File: src/rtl/dehaze_pkg.sv
// Shared definitions for the dehaze pipeline stages: default pixel width and
// the pixel-counter width helper used by the frame-level blocks.
package dehaze_pkg;

    localparam int DATA_WIDTH_DEF = 8;

    function automatic int pix_cnt_w(input int img_w, input int img_h);
        int n;
        n = img_w * img_h;
        return (n > 1) ? $clog2(n) : 1;
    endfunction

endpackage

File: src/rtl/iir_ch.sv
// One colour channel of the atmospheric-light register: direct load on the
// first update after reset, first-order IIR smoothing afterwards.
module iir_ch #(
    parameter int DATA_WIDTH   = 8,
    parameter int SMOOTH_SHIFT = 2
) (
    input  logic                  clk,
    input  logic                  rst_n,
    input  logic                  update,
    input  logic                  init,
    input  logic [DATA_WIDTH-1:0] f,
    output logic [DATA_WIDTH-1:0] a
);

    logic [DATA_WIDTH-1:0]        a_q;
    logic [DATA_WIDTH-1:0]        a_d;
    logic signed [DATA_WIDTH:0]   diff;
    logic signed [DATA_WIDTH:0]   step;
    logic signed [DATA_WIDTH:0]   sum;

    // Arithmetic shift floors the step; the sum stays between old A and f.
    always_comb begin
        diff = $signed({1'b0, f}) - $signed({1'b0, a_q});
        step = diff >>> SMOOTH_SHIFT;
        sum  = $signed({1'b0, a_q}) + step;
        a_d  = a_q;
        if (update) begin
            if (!init || (SMOOTH_SHIFT == 0)) begin
                a_d = f;
            end else begin
                a_d = DATA_WIDTH'(sum);
            end
        end
    end

    always_ff @(posedge clk or negedge rst_n) begin
        if (!rst_n) begin
            a_q <= '0;
        end else begin
            a_q <= a_d;
        end
    end

    assign a = a_q;

endmodule

File: src/rtl/atmos_light_est.sv
// Frame-level atmospheric-light estimator: tracks the brightest dark-channel
// pixel per frame and folds its RGB into a smoothed A at frame end.
module atmos_light_est
    import dehaze_pkg::*;
#(
    parameter int DATA_WIDTH   = DATA_WIDTH_DEF,
    parameter int IMG_WIDTH    = 320,
    parameter int IMG_HEIGHT   = 240,
    parameter int SMOOTH_SHIFT = 2
) (
    input  logic                  clk,
    input  logic                  rst_n,
    input  logic                  valid_in,
    input  logic                  sof_in,
    input  logic [DATA_WIDTH-1:0] dark_in,
    input  logic [DATA_WIDTH-1:0] r_in,
    input  logic [DATA_WIDTH-1:0] g_in,
    input  logic [DATA_WIDTH-1:0] b_in,
    output logic                  a_valid,
    output logic [DATA_WIDTH-1:0] a_r,
    output logic [DATA_WIDTH-1:0] a_g,
    output logic [DATA_WIDTH-1:0] a_b,
    output logic [DATA_WIDTH-1:0] a_dark
);

    localparam int               PIX_N    = IMG_WIDTH * IMG_HEIGHT;
    localparam int               CNT_W    = pix_cnt_w(IMG_WIDTH, IMG_HEIGHT);
    localparam logic [CNT_W-1:0] LAST_PIX = CNT_W'(PIX_N - 1);

    logic [CNT_W-1:0]      pix_cnt_q, pix_cnt_d;
    logic [CNT_W-1:0]      cur_idx;
    logic [DATA_WIDTH-1:0] max_dark_q, max_dark_d;
    logic [DATA_WIDTH-1:0] cap_r_q, cap_r_d;
    logic [DATA_WIDTH-1:0] cap_g_q, cap_g_d;
    logic [DATA_WIDTH-1:0] cap_b_q, cap_b_d;
    logic                  frame_done_q, frame_done_d;
    logic                  a_valid_q, a_valid_d;
    logic [DATA_WIDTH-1:0] a_dark_q, a_dark_d;
    logic                  init_q, init_d;
    logic                  load_px;

    // A sof pixel is always index 0 and can never close the frame it opens.
    always_comb begin
        pix_cnt_d    = pix_cnt_q;
        max_dark_d   = max_dark_q;
        cap_r_d      = cap_r_q;
        cap_g_d      = cap_g_q;
        cap_b_d      = cap_b_q;
        frame_done_d = 1'b0;
        cur_idx      = sof_in ? '0 : pix_cnt_q;
        load_px      = 1'b0;
        if (valid_in) begin
            load_px = (cur_idx == '0) || (dark_in > max_dark_q);
            if (load_px) begin
                max_dark_d = dark_in;
                cap_r_d    = r_in;
                cap_g_d    = g_in;
                cap_b_d    = b_in;
            end
            if (cur_idx == LAST_PIX) begin
                pix_cnt_d    = '0;
                frame_done_d = !sof_in;
            end else begin
                pix_cnt_d = cur_idx + CNT_W'(1);
            end
        end
    end

    // Second stage reads the tracker before a following pixel 0 overwrites it.
    always_comb begin
        a_valid_d = frame_done_q;
        a_dark_d  = a_dark_q;
        init_d    = init_q;
        if (frame_done_q) begin
            a_dark_d = max_dark_q;
            init_d   = 1'b1;
        end
    end

    always_ff @(posedge clk or negedge rst_n) begin
        if (!rst_n) begin
            pix_cnt_q    <= '0;
            max_dark_q   <= '0;
            cap_r_q      <= '0;
            cap_g_q      <= '0;
            cap_b_q      <= '0;
            frame_done_q <= 1'b0;
            a_valid_q    <= 1'b0;
            a_dark_q     <= '0;
            init_q       <= 1'b0;
        end else begin
            pix_cnt_q    <= pix_cnt_d;
            max_dark_q   <= max_dark_d;
            cap_r_q      <= cap_r_d;
            cap_g_q      <= cap_g_d;
            cap_b_q      <= cap_b_d;
            frame_done_q <= frame_done_d;
            a_valid_q    <= a_valid_d;
            a_dark_q     <= a_dark_d;
            init_q       <= init_d;
        end
    end

    iir_ch #(.DATA_WIDTH(DATA_WIDTH), .SMOOTH_SHIFT(SMOOTH_SHIFT)) u_iir_r (
        .clk(clk), .rst_n(rst_n), .update(frame_done_q), .init(init_q),
        .f(cap_r_q), .a(a_r)
    );

    iir_ch #(.DATA_WIDTH(DATA_WIDTH), .SMOOTH_SHIFT(SMOOTH_SHIFT)) u_iir_g (
        .clk(clk), .rst_n(rst_n), .update(frame_done_q), .init(init_q),
        .f(cap_g_q), .a(a_g)
    );

    iir_ch #(.DATA_WIDTH(DATA_WIDTH), .SMOOTH_SHIFT(SMOOTH_SHIFT)) u_iir_b (
        .clk(clk), .rst_n(rst_n), .update(frame_done_q), .init(init_q),
        .f(cap_b_q), .a(a_b)
    );

    assign a_valid = a_valid_q;
    assign a_dark  = a_dark_q;

endmodule

File: config.mk
export PLATFORM = ihp-sg13g2
export DESIGN_NAME = atmos_light_est
export DESIGN_NICKNAME = d
export VERILOG_FILES = /design/src/rtl/dehaze_pkg.sv /design/src/rtl/iir_ch.sv /design/src/rtl/atmos_light_est.sv
export SDC_FILE = /design/constraint.sdc
export NUM_CORES = 1
export LEC_CHECK = 0
export ABC_AREA = 1
export BUFFER_PORTS_ARGS = -buffer_cell sg13g2_buf_2
export CORE_AREA = 24 24 169 172
export CTS_BUF_LIST = sg13g2_buf_4 sg13g2_buf_8
export DETAILED_ROUTE_END_ITERATION = 10
export DIE_AREA = 0 0 193 196
export SLEW_MARGIN = 10
export SYNTH_ARGS = -nofsm -noshare
export SYNTH_HDL_FRONTEND = slang
export SYNTH_SLANG_ARGS = --single-unit
File: constraint.sdc
create_clock -name clk -period 2.6 [get_ports clk]
set_input_delay 0.52 -clock clk [delete_from_list [all_inputs] [get_ports clk]]
set_output_delay 0.52 -clock clk [all_outputs]
set_load 0.1 [all_outputs]
[Word level (Yosys, flattened, before mapping)]
Cells that the tools add are included.
Operators by class
  reductions and logical operators: 4
  equal/unequal tests: 1
  muxes and demuxes: 7
  order comparisons: 1
  add/sub/neg operators: 7
Operator list (number)
  two-way mux 17 bit: 2
  subtractor 8 x 8 -> 9 bit: 3
  adder 8 x 7 -> 8 bit: 3
  two-way mux 8 bit: 3
  adder 17 x 1 -> 17 bit (second input constant): 1
  equality test 17 bit (second input constant): 1
  zero test 17 bit: 1
  greater-than comparator 8 bit: 1
  two-way mux 1 bit: 2
  AND reduction 2 bit: 1
  zero test 1 bit: 1
  logical OR 1 bit: 1
Storage, ports and cells
  bits of input ports: 36
  word-level logic and storage cells: 32
  output and inout bits: 33
  register bits after elaboration: 84

[Logic depth before layout (Yosys ltp)]
Gate-level depths: netlist of run 1.
  word-level depth: 4
  gate-level depth with buffers: 22
  mapped depth without buffers: 22

[Modules after synthesis]
A second synthesis of run 1 with hierarchy kept.
Unflattened totals
  cell total of the unflattened synthesis: 678
  area total of the unflattened synthesis: 9556.1 µm²
Modules (own cells, without submodules)
  atmos_light_est: cells an instance 306, instances 1, sequential area each 2939.3 µm², area an instance 4940.3 µm²
  iir_ch: cells an instance 124, instances 3, sequential area each 391.9 µm², area an instance 1538.6 µm²

[Worst setup path before layout of run 1]
OpenSTA, ideal clock, no wires.
  kind: input port to flip-flop
  start point: input sof_in
  end point: register pix_cnt_q[16]
  library setup time: 0.123 ns
  data required time: 2.477 ns
  stages on the path: 18
  arrival: 1.899 ns
  buffers on the path: 0
  slack: 0.578 ns
  cells stage by stage: inv_8 > nand3_1 > nor2b_2 > nand3_1 > nor2b_2 > nand3_1 > nor2b_2 > nand3_1 > nor2_2 > nand2_2 > nor2_2 > nand2_2 > nor2b_2 > nand2_2 > nor2_2 > nand3_1 > nand2_1 > o21ai_1
On the way
  longest elaborated chain between the ends: 3
  elaborated cells between the ends (all ways): 4
  those cells by class: add/sub (1); eq/ne (1); mux (2)
RTL lines
  start, declared: line atmos_light_est.sv:14  | input logic sof_in,
  two-way mux 17 bit *: line atmos_light_est.sv:50  | cur_idx = sof_in ? '0 : pix_cnt_q;
  adder 17 x 1 -> 17 bit / equality test 17 bit (equally long branches): line atmos_light_est.sv:64, atmos_light_est.sv:60
  two-way mux 17 bit *: line atmos_light_est.sv:60  | if (cur_idx == LAST_PIX) begin
  end signal, assigned: line atmos_light_est.sv:92  | pix_cnt_q <= pix_cnt_d;
  end, declared: line atmos_light_est.sv:30  | logic [CNT_W-1:0] pix_cnt_q, pix_cnt_d;
Every way passes the cells marked *; elsewhere a longest branch is shown, timed or not.
A chain may end at the register's enable or synchronous reset.

[Worst setup path after layout of run 1]
Same ends and word-level chain as after synthesis.

==> results of run 1 <==
[critical path: stages]
cell	delay [ps]
buf_2	100
inv_8	30
nand3_1	120
nor2b_2	100
nand3_1	130
nor2b_2	80
nand3_1	150
nor2b_2	80
nand3_1	180
nor2_2	130
nand2_2	80
nor2_2	70
nand2_2	80
nor2b_2	70
nand2_2	70
nor2_2	110
nand3_1	90
nand2_1	50
o21ai_1	60
[final cells by class]
class / count / area, sq um
Inverter: 82 / 459
Clock buffer: 17 / 401
Sequential cell: 84 / 4120
Multi-Input combinational cell: 489 / 4510
Timing Repair Buffer: 112 / 938
Clock inverter: 12 / 65.3
Fill cell: 1253 / 10300
[per-layer routing]
| metal | vias up | part of all wire, % | global-route usage [%] |
|---|---|---|---|
| Metal1 | 2496 | - | - |
| Metal2 | 2011 | 55 | 16.0 |
| Metal3 | 94 | 43 | 10.1 |
| Metal4 | 0 | 2.2 | 0.0348 |
| Metal5 | - | 0 | 0 |
[cell families (layout without fill, tap and decap cells)]
logic type      count (synthesis)  count (layout)
mux                             7               7
xor+xnor                       48              48
simple gates                  273             273
buf+inv                       104             223
flops                          84              84
compound gates                161             161
[power groups by stage]
stage | logic, mW | clock network, mW | registers (mW)
final | 0.754 | 0.838 | 2.03
after detailed placement | 0.747 | 0 | 2.05
after CTS | 0.750 | 0.861 | 2.03
after floorplan | 0.596 | 0 | 2.02
after global placement | 0.720 | 0 | 2.04
after global routing | 0.848 | 0.915 | 2.04
[cell usage after synthesis, drive strengths merged]
cell | instances | area (sq um)
nand4 | 4 | 43.5
a22oi | 8 | 86.8
nor2 | 62 | 461
a21oi | 79 | 717
dfrbpq | 84 | 4120
and3 | 1 | 12.7
nor2b | 19 | 187
nand2 | 124 | 911
and2 | 1 | 9.07
or2 | 3 | 27.2
buf | 22 | 176
nor4 | 3 | 32.7
a21o | 2 | 25.4
mux2 | 7 | 127
inv | 82 | 459
nand3b | 2 | 25.4
nand2b | 18 | 163
o21ai | 71 | 644
a221oi | 1 | 14.5
xor2 | 11 | 160
xnor2 | 37 | 537
nand3 | 33 | 299
nor3 | 3 | 27.2
[registers in the layout (all words and copies together) (netlist names)]
signal	cells
u_iir_b.a	8
a_valid_d	1
cap_r_q	8
u_iir_g.a	8
a_dark	8
u_iir_r.a	8
cap_g_q	8
max_dark_q	8
a_valid	1
init_q	1
pix_cnt_q	17
cap_b_q	8
[how the worst max path moves through the flow]
| stage | start | endpoint | slack [ps] | cells past startpoint |
|---|---|---|---|---|
| after floorplan | sof_in | pix_cnt_q[16]$_DFFE_PN0P_ | 580 | 18 |
| after global placement | sof_in | pix_cnt_q[16]$_DFFE_PN0P_ | 360 | 19 |
| after detailed placement | sof_in | pix_cnt_q[16]$_DFFE_PN0P_ | 190 | 18 |
| after CTS | sof_in | pix_cnt_q[16]$_DFFE_PN0P_ | 450 | 19 |
| after global routing | sof_in | pix_cnt_q[16]$_DFFE_PN0P_ | 280 | 19 |
| final | sof_in | pix_cnt_q[16]$_DFFE_PN0P_ | 410 | 19 |
[stage by stage]
step	worst slack (ps)	instance area, sq um	cells	utilization [%]
after floorplan	578	9260	677	-
after detailed placement	188	10000	767	48.1
after CTS	455	10500	796	50.4
after global routing	284	10500	796	50.4
after global placement	356	10000	767	48.1
final	412	10500	796	50.4
==> impl_metrics.env, run 1 <==
export IMPL_yosys_area_share_simple_pct=23.7
export IMPL_drt_total_wl_mm=17.5
export IMPL_die_w_um=193
export IMPL_synth_compound_area_share_pct=16.1
export IMPL_grt_max_degree=17
export IMPL_synthMuxAreaShare_pct=1.37
export IMPL_path_clk_slew_ps=30
export IMPL_clock_root_buffer="buf_8"
export IMPL_cts_max_path_buffers=2
export IMPL_status="complete, but fails checks"
export IMPL_min_path_cells=2
export IMPL_cts_setup_buffers=0
export IMPL_post_route_min_period_ps=2190
export IMPL_tapCellCount=0
export IMPL_tritoncts="done"
export IMPL_num_rows=38
export IMPL_leakagePower_nw=689
export IMPL_detailed_place_hpwl_mm=14.0
export IMPL_power_net_switching_mw=0.870
export IMPL_synth_comb_area_leader="simple AND/OR/NAND/NOR gates"
export IMPL_whs_ps=295
export IMPL_startpoint_type="input port"
export IMPL_seq_area_frac_synth_pct=44.4
export IMPL_num_vias=4601
export IMPL_core_sq_um=20800
export IMPL_cts_resized=0
export IMPL_hold_viol_final=0
export IMPL_grt_util_all_layers_pct=6.40
export IMPL_synth_xor_area_share_pct=7.52
export IMPL_die_area_sq_um=37800
export IMPL_htreeDepth=4
export IMPL_hp_class="reg2reg"
export IMPL_drive_gt1_share_pct=12.2
export IMPL_min_period_over_period_pct=84.2
export IMPL_die_h_um=196
export IMPL_critical_path_class="in2reg"
export IMPL_grt_overflow=0
export IMPL_clk_latency_ps=240
export IMPL_synthesis_area_sq_um=9260
export IMPL_powerDensity_nw_per_um2=345
export IMPL_dr_pass1_iters=4
export IMPL_fin_skew_ps=6.53
export IMPL_antennaDiodeCount=0
export IMPL_internal_power_mw=2.75
export IMPL_comb_power_share_pct=20.8
export IMPL_synth_cell_types=28
export IMPL_slew_violations=0
export IMPL_syn_inst=677
export IMPL_port_buffers=68
export IMPL_arrival_ps=2300
export IMPL_area_growth_pct=13.3
export IMPL_worst_slew_pin_slew_ps=252
export IMPL_gp_congestion=0.511
export IMPL_hold_path_end="a_dark[2]$_DFFE_PN0P_"
export IMPL_drtIter0Drc=242
export IMPL_totalNegativeSetupSlack_ps=0
export IMPL_yosysWarnings=1
export IMPL_swShare_pct=24.0
export IMPL_ys_ff_latch=84
export IMPL_ant_nets=0
export IMPL_io_pins=69
export IMPL_remaining_drc_errors=0
export IMPL_worstRegToRegCells=17
export IMPL_final_nets=822
export IMPL_final_common_cell="nand2_1"
export IMPL_cts_hold_buf=0
export IMPL_rr_endpoint="pix_cnt_q[16]$_DFFE_PN0P_"
export IMPL_violations="max-fanout violations"
export IMPL_max_freq_mhz=457
export IMPL_grt_pass1_vias=4603
export IMPL_syn_nets=713
export IMPL_viasPerCell=5.78
export IMPL_rrSetupSlack_ps=630
export IMPL_wl_metal3_mm=7.52
export IMPL_crit_required_ps=2710
export IMPL_p_seq_share_pct=56.1
export IMPL_setup_violations=0
export IMPL_cts_buffers_inserted=17
export IMPL_grt_first_pass_wirelength_mm=28.0
export IMPL_start_util_pct=44.5
export IMPL_maxCapViolCount=0
export IMPL_min_from="a_dark[2]$_DFFE_PN0P_"
export IMPL_drv_fanout=1
export IMPL_worst_slew_margin_rel_pct=89.9
export IMPL_routedWlPerCell_um=22.0
export IMPL_rsz0062_at_grt="false"
export IMPL_cts_sinks=84
export IMPL_wl_metal2_mm=9.58
export IMPL_layout_common_cells="121 x nand2_1, 93 x inv_1, 84 x dfrbpq_1"
export IMPL_dr_wl_metal4_um=388
export IMPL_timing_rr_start="pix_cnt_q[0]$_DFFE_PN0P_"
export IMPL_crit_path_end_kind="register"
export IMPL_crit_fanout=5
export IMPL_ir_drop_uv=4760
export IMPL_antenna_found_initial=0
export IMPL_pwr_share_clk_pct=23.1
export IMPL_p_total_mw=3.62
export IMPL_syn_area_per_cell_sq_um=13.7
No activity file was read; power rests on OpenSTA's default activity.
==> run 2: changes to the inputs <==
ABC_AREA = 0   (was 1)
CORE_AREA = 24 24 190 193   (was 24 24 169 172)
DIE_AREA = 0 0 214 217   (was 0 0 193 196)
clock period = 2.2 ns   (was 2.6 ns; I/O delays follow)
==> impl_metrics.env, run 2 <==
export IMPL_powerDensity_nw_per_um2=317
export IMPL_arrival_ps=2190
export IMPL_max_freq_mhz=477
export IMPL_tapCellCount=0
export IMPL_top_register="pix_cnt_q"
export IMPL_fin_cells=1003
export IMPL_grt_pass1_vias=6249
export IMPL_area_growth_pct=12.0
export IMPL_min_period_over_period_pct=95.3
export IMPL_port_buffers=68
export IMPL_placed_cell_area_sq_um=12800
export IMPL_worst_slew_pin_slew_ps=281
export IMPL_layout_common_cells="99 x buf_1, 80 x buf_2, 79 x o21ai_1"
export IMPL_num_rows=44
export IMPL_fin_ws_ps=102
export IMPL_critical_path_class="reg2reg"
export IMPL_die_area_sq_um=46400
export IMPL_die_w_um=214
export IMPL_drt_total_wl_mm=24.3
export IMPL_ant_nets=0
export IMPL_startpoint_type="register"
export IMPL_ys_ff_latch=84
export IMPL_io_pins=69
export IMPL_cts_sinks=84
export IMPL_cts_hold_buf=0
export IMPL_drv_fanout=1
export IMPL_grt_overflow=0
export IMPL_path_clk_slew_ps=30
export IMPL_fin_area_sq_um=13600
export IMPL_dp_slack_ps=21.4
export IMPL_status="complete, but fails checks"
export IMPL_seq_area_frac_synth_pct=33.9
export IMPL_drive_gt1_share_pct=14.5
export IMPL_setup_violations=0
export IMPL_largest_reg_flops=17
export IMPL_final_nets=1026
export IMPL_syn_inst=856
export IMPL_crit_fanout=5
export IMPL_yosysWarnings=1
export IMPL_post_route_min_period_ps=2100
export IMPL_viasPerCell=6.28
export IMPL_dr_pass1_iters=4
export IMPL_start_util_pct=44.0
export IMPL_synth_top_area_share_pct=33.9
export IMPL_clk_latency_ps=240
export IMPL_num_vias=6303
export IMPL_detailed_place_hpwl_mm=18.6
export IMPL_antenna_found_initial=0
export IMPL_fin_skew_ps=13.2
export IMPL_synth_top_cell_by_area="dfrbpq_1"
export IMPL_hold_viol_final=0
export IMPL_antennaDiodeCount=0
export IMPL_die_h_um=217
export IMPL_hp_class="reg2reg"
export IMPL_synthTopCellsByArea="dfrbpq_1 34%, mux2_1 7.3%, o21ai_1 5.9%, a221oi_1 4.7%, a21oi_1 4.5%"
export IMPL_grt_max_degree=17
export IMPL_syn_nets=892
export IMPL_slew_violations=0
export IMPL_tritoncts="done"
export IMPL_worstRegToRegCells=12
export IMPL_crit_required_ps=2300
export IMPL_synth_top_flop_cell="dfrbpq_1"
export IMPL_grt_util_all_layers_pct=6.94
export IMPL_routedWlPerCell_um=24.3
export IMPL_core_sq_um=27500
export IMPL_ir_drop_uv=5620
export IMPL_remaining_drc_errors=0
export IMPL_synthesis_area_sq_um=12100
export IMPL_clock_root_buffer="buf_8"
export IMPL_leakagePower_nw=932
export IMPL_violations="max-fanout violations"
export IMPL_cts_buffers_inserted=17
export IMPL_synth_most_common_cell="dfrbpq_1"
export IMPL_cts_max_path_buffers=2
export IMPL_crit_path_end_kind="register"
export IMPL_syn_area_per_cell_sq_um=14.2
export IMPL_drtIter0Drc=358
export IMPL_gp_congestion=0.513
export IMPL_dp_cells=946
export IMPL_worst_slew_margin_rel_pct=88.8
export IMPL_htreeDepth=4
export IMPL_synthTopCellsByCount="84 x dfrbpq_1, 79 x o21ai_1, 62 x nand2_1"
export IMPL_min_path_cells=0
export IMPL_final_common_cell="buf_1"
export IMPL_synth_cell_types=37
export IMPL_grt_first_pass_wirelength_mm=38.3
export IMPL_maxCapViolCount=0
## run 2: cell types whose count changed in the layout (fill, tap and decap cells not counted), moves of 24 or more
cell      previous run  this run
nand2_1            121        62
a21o_1               2        26
nor3_1               3        27
buf_1               43        99
inv_1               93        56
mux2_1               7        49
a221oi_1             1        39
## run 2: power breakdown
part           switching [mW]  total (mW)  internal (mW)
sequential              0.121        2.37           2.25
combinational           0.458       0.907          0.449
clock                   0.436        1.02          0.583
total                    1.02        4.30           3.28
## run 2: final timing paths
kind | start | slack [ps] | to
max in group asynchronous | rst_n | 1240 | max_dark_q[6]$_DFFE_PN0P_
max reg2reg | cap_b_q[0]$_DFFE_PN0P_ | 100 | u_iir_b.a[7]$_DFFE_PN0P_
max | cap_b_q[0]$_DFFE_PN0P_ | 100 | u_iir_b.a[7]$_DFFE_PN0P_
min reg2reg | a_valid_d$_DFF_PN0_ | 290 | a_valid$_DFF_PN0_
min in group asynchronous | rst_n | 460 | u_iir_b.a[6]$_DFFE_PN0P_
min | a_valid_d$_DFF_PN0_ | 290 | a_valid$_DFF_PN0_
## run 2: area by class of cell
class / instances / area, sq um
clock buffers: 17 / 401
clock inverters: 15 / 81.6
fillers: 1679 / 14000
inverters: 43 / 238
multi-input cells: 661 / 7200
flip-flops and latches: 84 / 4150
repair buffers: 183 / 1510
## run 2: stage by stage
stage | hold slack, ps | util (%) | TNS [ps] | power, mW
3_5_place_dp | 291 | 46.4 | 0 | 3.26
6_report | 288 | 49.3 | 0 | 4.30
5_1_grt | 285 | 49.3 | -42.2 | 4.50
4_1_cts | 304 | 48.2 | 0 | 4.29
2_1_floorplan | 205 | - | 0 | 3.08
3_3_place_gp | 294 | 46.4 | 0 | 3.25
## run 2: kinds of logic after synthesis
logic type / share of synthesized area, %
AND/OR/NAND/NOR: 24.5
AO/OA/AOI/OAI: 19.2
buffers and inverters: 7.54
flip-flops: 33.9
XOR/XNOR: 7.30
multiplexers: 7.49
## run 2: critical path, cell delays in order (launching register included)
cell,delay [ps]
dfrbpq_1,190
nand2b_2,130
a221oi_1,200
a21oi_2,150
a221oi_1,180
a221oi_1,160
a21o_1,160
a221oi_1,140
buf_2,130
o21ai_1,120
nor3_2,170
o21ai_1,90
a221oi_1,160
## run 2: metal layers
| metal | track usage (%) | wire length (um) | vias to the layer above |
|---|---|---|---|
| Metal1 | - | - | 3364 |
| Metal2 | 16.6 | 12800 | 2837 |
| Metal3 | 11.6 | 11000 | 99 |
| Metal4 | 0 | 501 | 3 |
| Metal5 | 0 | 18 | - |
## run 2: timing repair
action,CTS,global route
setup buffers,1,24
resized for setup,0,25
pin swaps,2,32
endpoints found under the setup margin,1,9
==> run 3: changes to the inputs <==
GPL_TIMING_DRIVEN = 0   (was not set)
REMOVE_ABC_BUFFERS = 1   (was not set)
==> impl_metrics.env, run 3 (same netlist as run 2, synthesis figures left out) <==
export IMPL_status="complete, but fails checks"
export IMPL_violations="max-fanout violations"
export IMPL_grt_util_all_layers_pct=7.40
export IMPL_hold_path_end="a_dark[5]$_DFFE_PN0P_"
export IMPL_powerDensity_nw_per_um2=314
export IMPL_rsz0062_at_grt="true"
export IMPL_worst_slew_margin_rel_pct=87.0
export IMPL_n_fill_cell=1661
export IMPL_min_from="a_dark[5]$_DFFE_PN0P_"
export IMPL_startpoint_type="register"
export IMPL_crit_path_end_kind="register"
export IMPL_cts_hold_buf=0
export IMPL_worstRegToRegCells=12
export IMPL_num_rows=44
export IMPL_tritoncts="done"
export IMPL_viasPerCell=6.38
export IMPL_tapCellCount=0
export IMPL_port_buffers=68
export IMPL_metal3_usage_pct=12.4
export IMPL_grt_max_degree=17
export IMPL_fin_cells=1025
export IMPL_ant_nets=0
export IMPL_drt_total_wl_mm=26.4
export IMPL_post_route_min_period_ps=2120
export IMPL_cts_max_path_buffers=2
export IMPL_fin_ws_ps=80.7
export IMPL_antenna_found_initial=0
export IMPL_use_metal4_pct=0.188
export IMPL_final_nets=1051
export IMPL_hold_viol_final=0
export IMPL_max_freq_mhz=472
export IMPL_num_vias=6540
export IMPL_gr_usage_metal2_pct=17.4
export IMPL_final_common_cell="buf_1"
export IMPL_cts_buffers_inserted=17
export IMPL_area_growth_pct=14.4
export IMPL_dp_cells=926
export IMPL_fin_area_sq_um=13900
export IMPL_grt_first_pass_wirelength_mm=40.6
export IMPL_fin_skew_ps=7.01
export IMPL_crit_required_ps=2290
export IMPL_routedWlPerCell_um=25.7
export IMPL_crit_fanout=7
export IMPL_arrival_ps=2210
export IMPL_rrSetupSlack_ps=80
export IMPL_remaining_drc_errors=0
export IMPL_rr_endpoint="u_iir_r.a[7]$_DFFE_PN0P_"
export IMPL_htreeDepth=4
export IMPL_leakagePower_nw=919
export IMPL_busiest_layer="Metal2"
export IMPL_drive_gt1_share_pct=16.5
export IMPL_detailed_place_hpwl_mm=19.4
export IMPL_grt_overflow=0
export IMPL_dp_slack_ps=-321
export IMPL_grt_pass1_vias=6406
export IMPL_timing_rr_start="cap_r_q[1]$_DFFE_PN0P_"
export IMPL_drtIter0Drc=322
export IMPL_ir_drop_uv=3190
export IMPL_io_pins=69
export IMPL_maxCapViolCount=0
export IMPL_placed_cell_area_sq_um=12600
export IMPL_top_register="pix_cnt_q"
export IMPL_hp_class="reg2reg"
export IMPL_die_h_um=217
export IMPL_core_sq_um=27500
export IMPL_path_clk_slew_ps=30
export IMPL_min_period_over_period_pct=96.3
export IMPL_start_util_pct=44.0
export IMPL_dr_pass1_iters=5
export IMPL_antennaDiodeCount=0
export IMPL_die_area_sq_um=46400
export IMPL_layout_common_cells="118 x buf_1, 82 x buf_2, 79 x o21ai_1"
export IMPL_die_w_um=214
export IMPL_min_path_cells=1
export IMPL_slew_violations=0
export IMPL_clock_root_buffer="buf_8"
export IMPL_drv_fanout=1
export IMPL_cts_sinks=84
export IMPL_worst_slew_pin_slew_ps=326
export IMPL_clk_latency_ps=240
export IMPL_critical_path_class="reg2reg"
export IMPL_largest_reg_flops=17
export IMPL_setup_violations=0
export IMPL_gp_congestion=0.508
run 3: metrics by stage:
step	hold slack, ps	util, %	setup TNS [ps]	total power [mW]
2_1_floorplan	278	-	-3510	3.02
3_3_place_gp	299	43.8	-31180	3.21
3_5_place_dp	310	45.7	-6440	3.24
4_1_cts	317	48.1	0	4.29
5_1_grt	336	50.4	-254	4.56
6_report	315	50.4	0	4.36
run 3: worst max-delay path: stages (launching register included):
cell and delay (ps):
dfrbpq_2 220, nor2_2 80, a21o_1 150, a21o_2 170, a221oi_1 240, buf_2 160
nand2b_1 90, a21oi_1 70, or4_1 230, o21ai_1 100, a22oi_1 170, or2_1 150
a221oi_1 140
run 3: layout make-up:
class                   instances  area [sq um]  area share, %
clock buffers                  17           401           2.89
clock inverters                12          65.3          0.471
multi-input cells             661          7230           52.1
inverters                      43           258           1.86
repair buffers                208          1780           12.8
flip-flops and latches         84          4140           29.9
run 3: what timing repair did:
action,CTS,global route
pin swaps,15,59
setup endpoints to repair,17,28
setup buffers,20,52
gates resized for setup,17,66
run 3: worst max path at each step:
| stage | start | cells after the start | slack (ps) | end |
|---|---|---|---|---|
| floorplan | u_iir_b.a[2]$_DFFE_PN0P_ | 11 | -170 | u_iir_b.a[7]$_DFFE_PN0P_ |
| global placement | dark_in[0] | 12 | -900 | cap_b_q[0]$_DFFE_PN0P_ |
| detailed placement | u_iir_g.a[2]$_DFFE_PN0P_ | 12 | -320 | u_iir_g.a[6]$_DFFE_PN0P_ |
| CTS | cap_g_q[2]$_DFFE_PN0P_ | 13 | 0.3 | u_iir_g.a[6]$_DFFE_PN0P_ |
| global route | u_iir_g.a[0]$_DFFE_PN0P_ | 12 | -70 | u_iir_g.a[6]$_DFFE_PN0P_ |
| finish | cap_r_q[1]$_DFFE_PN0P_ | 12 | 80 | u_iir_r.a[7]$_DFFE_PN0P_ |
run 3: report_power, final:
part	switching (mW)	total [mW]	internal, mW
sequential	0.112	2.37	2.25
combinational	0.495	0.972	0.477
clock	0.445	1.03	0.580
total	1.05	4.36	3.31
run 3: routing by layer:
layer,share of wire [%],routed length [um]
Metal5,0.019,5
Metal2,52,13700
Metal3,45,11800
Metal4,3.0,778
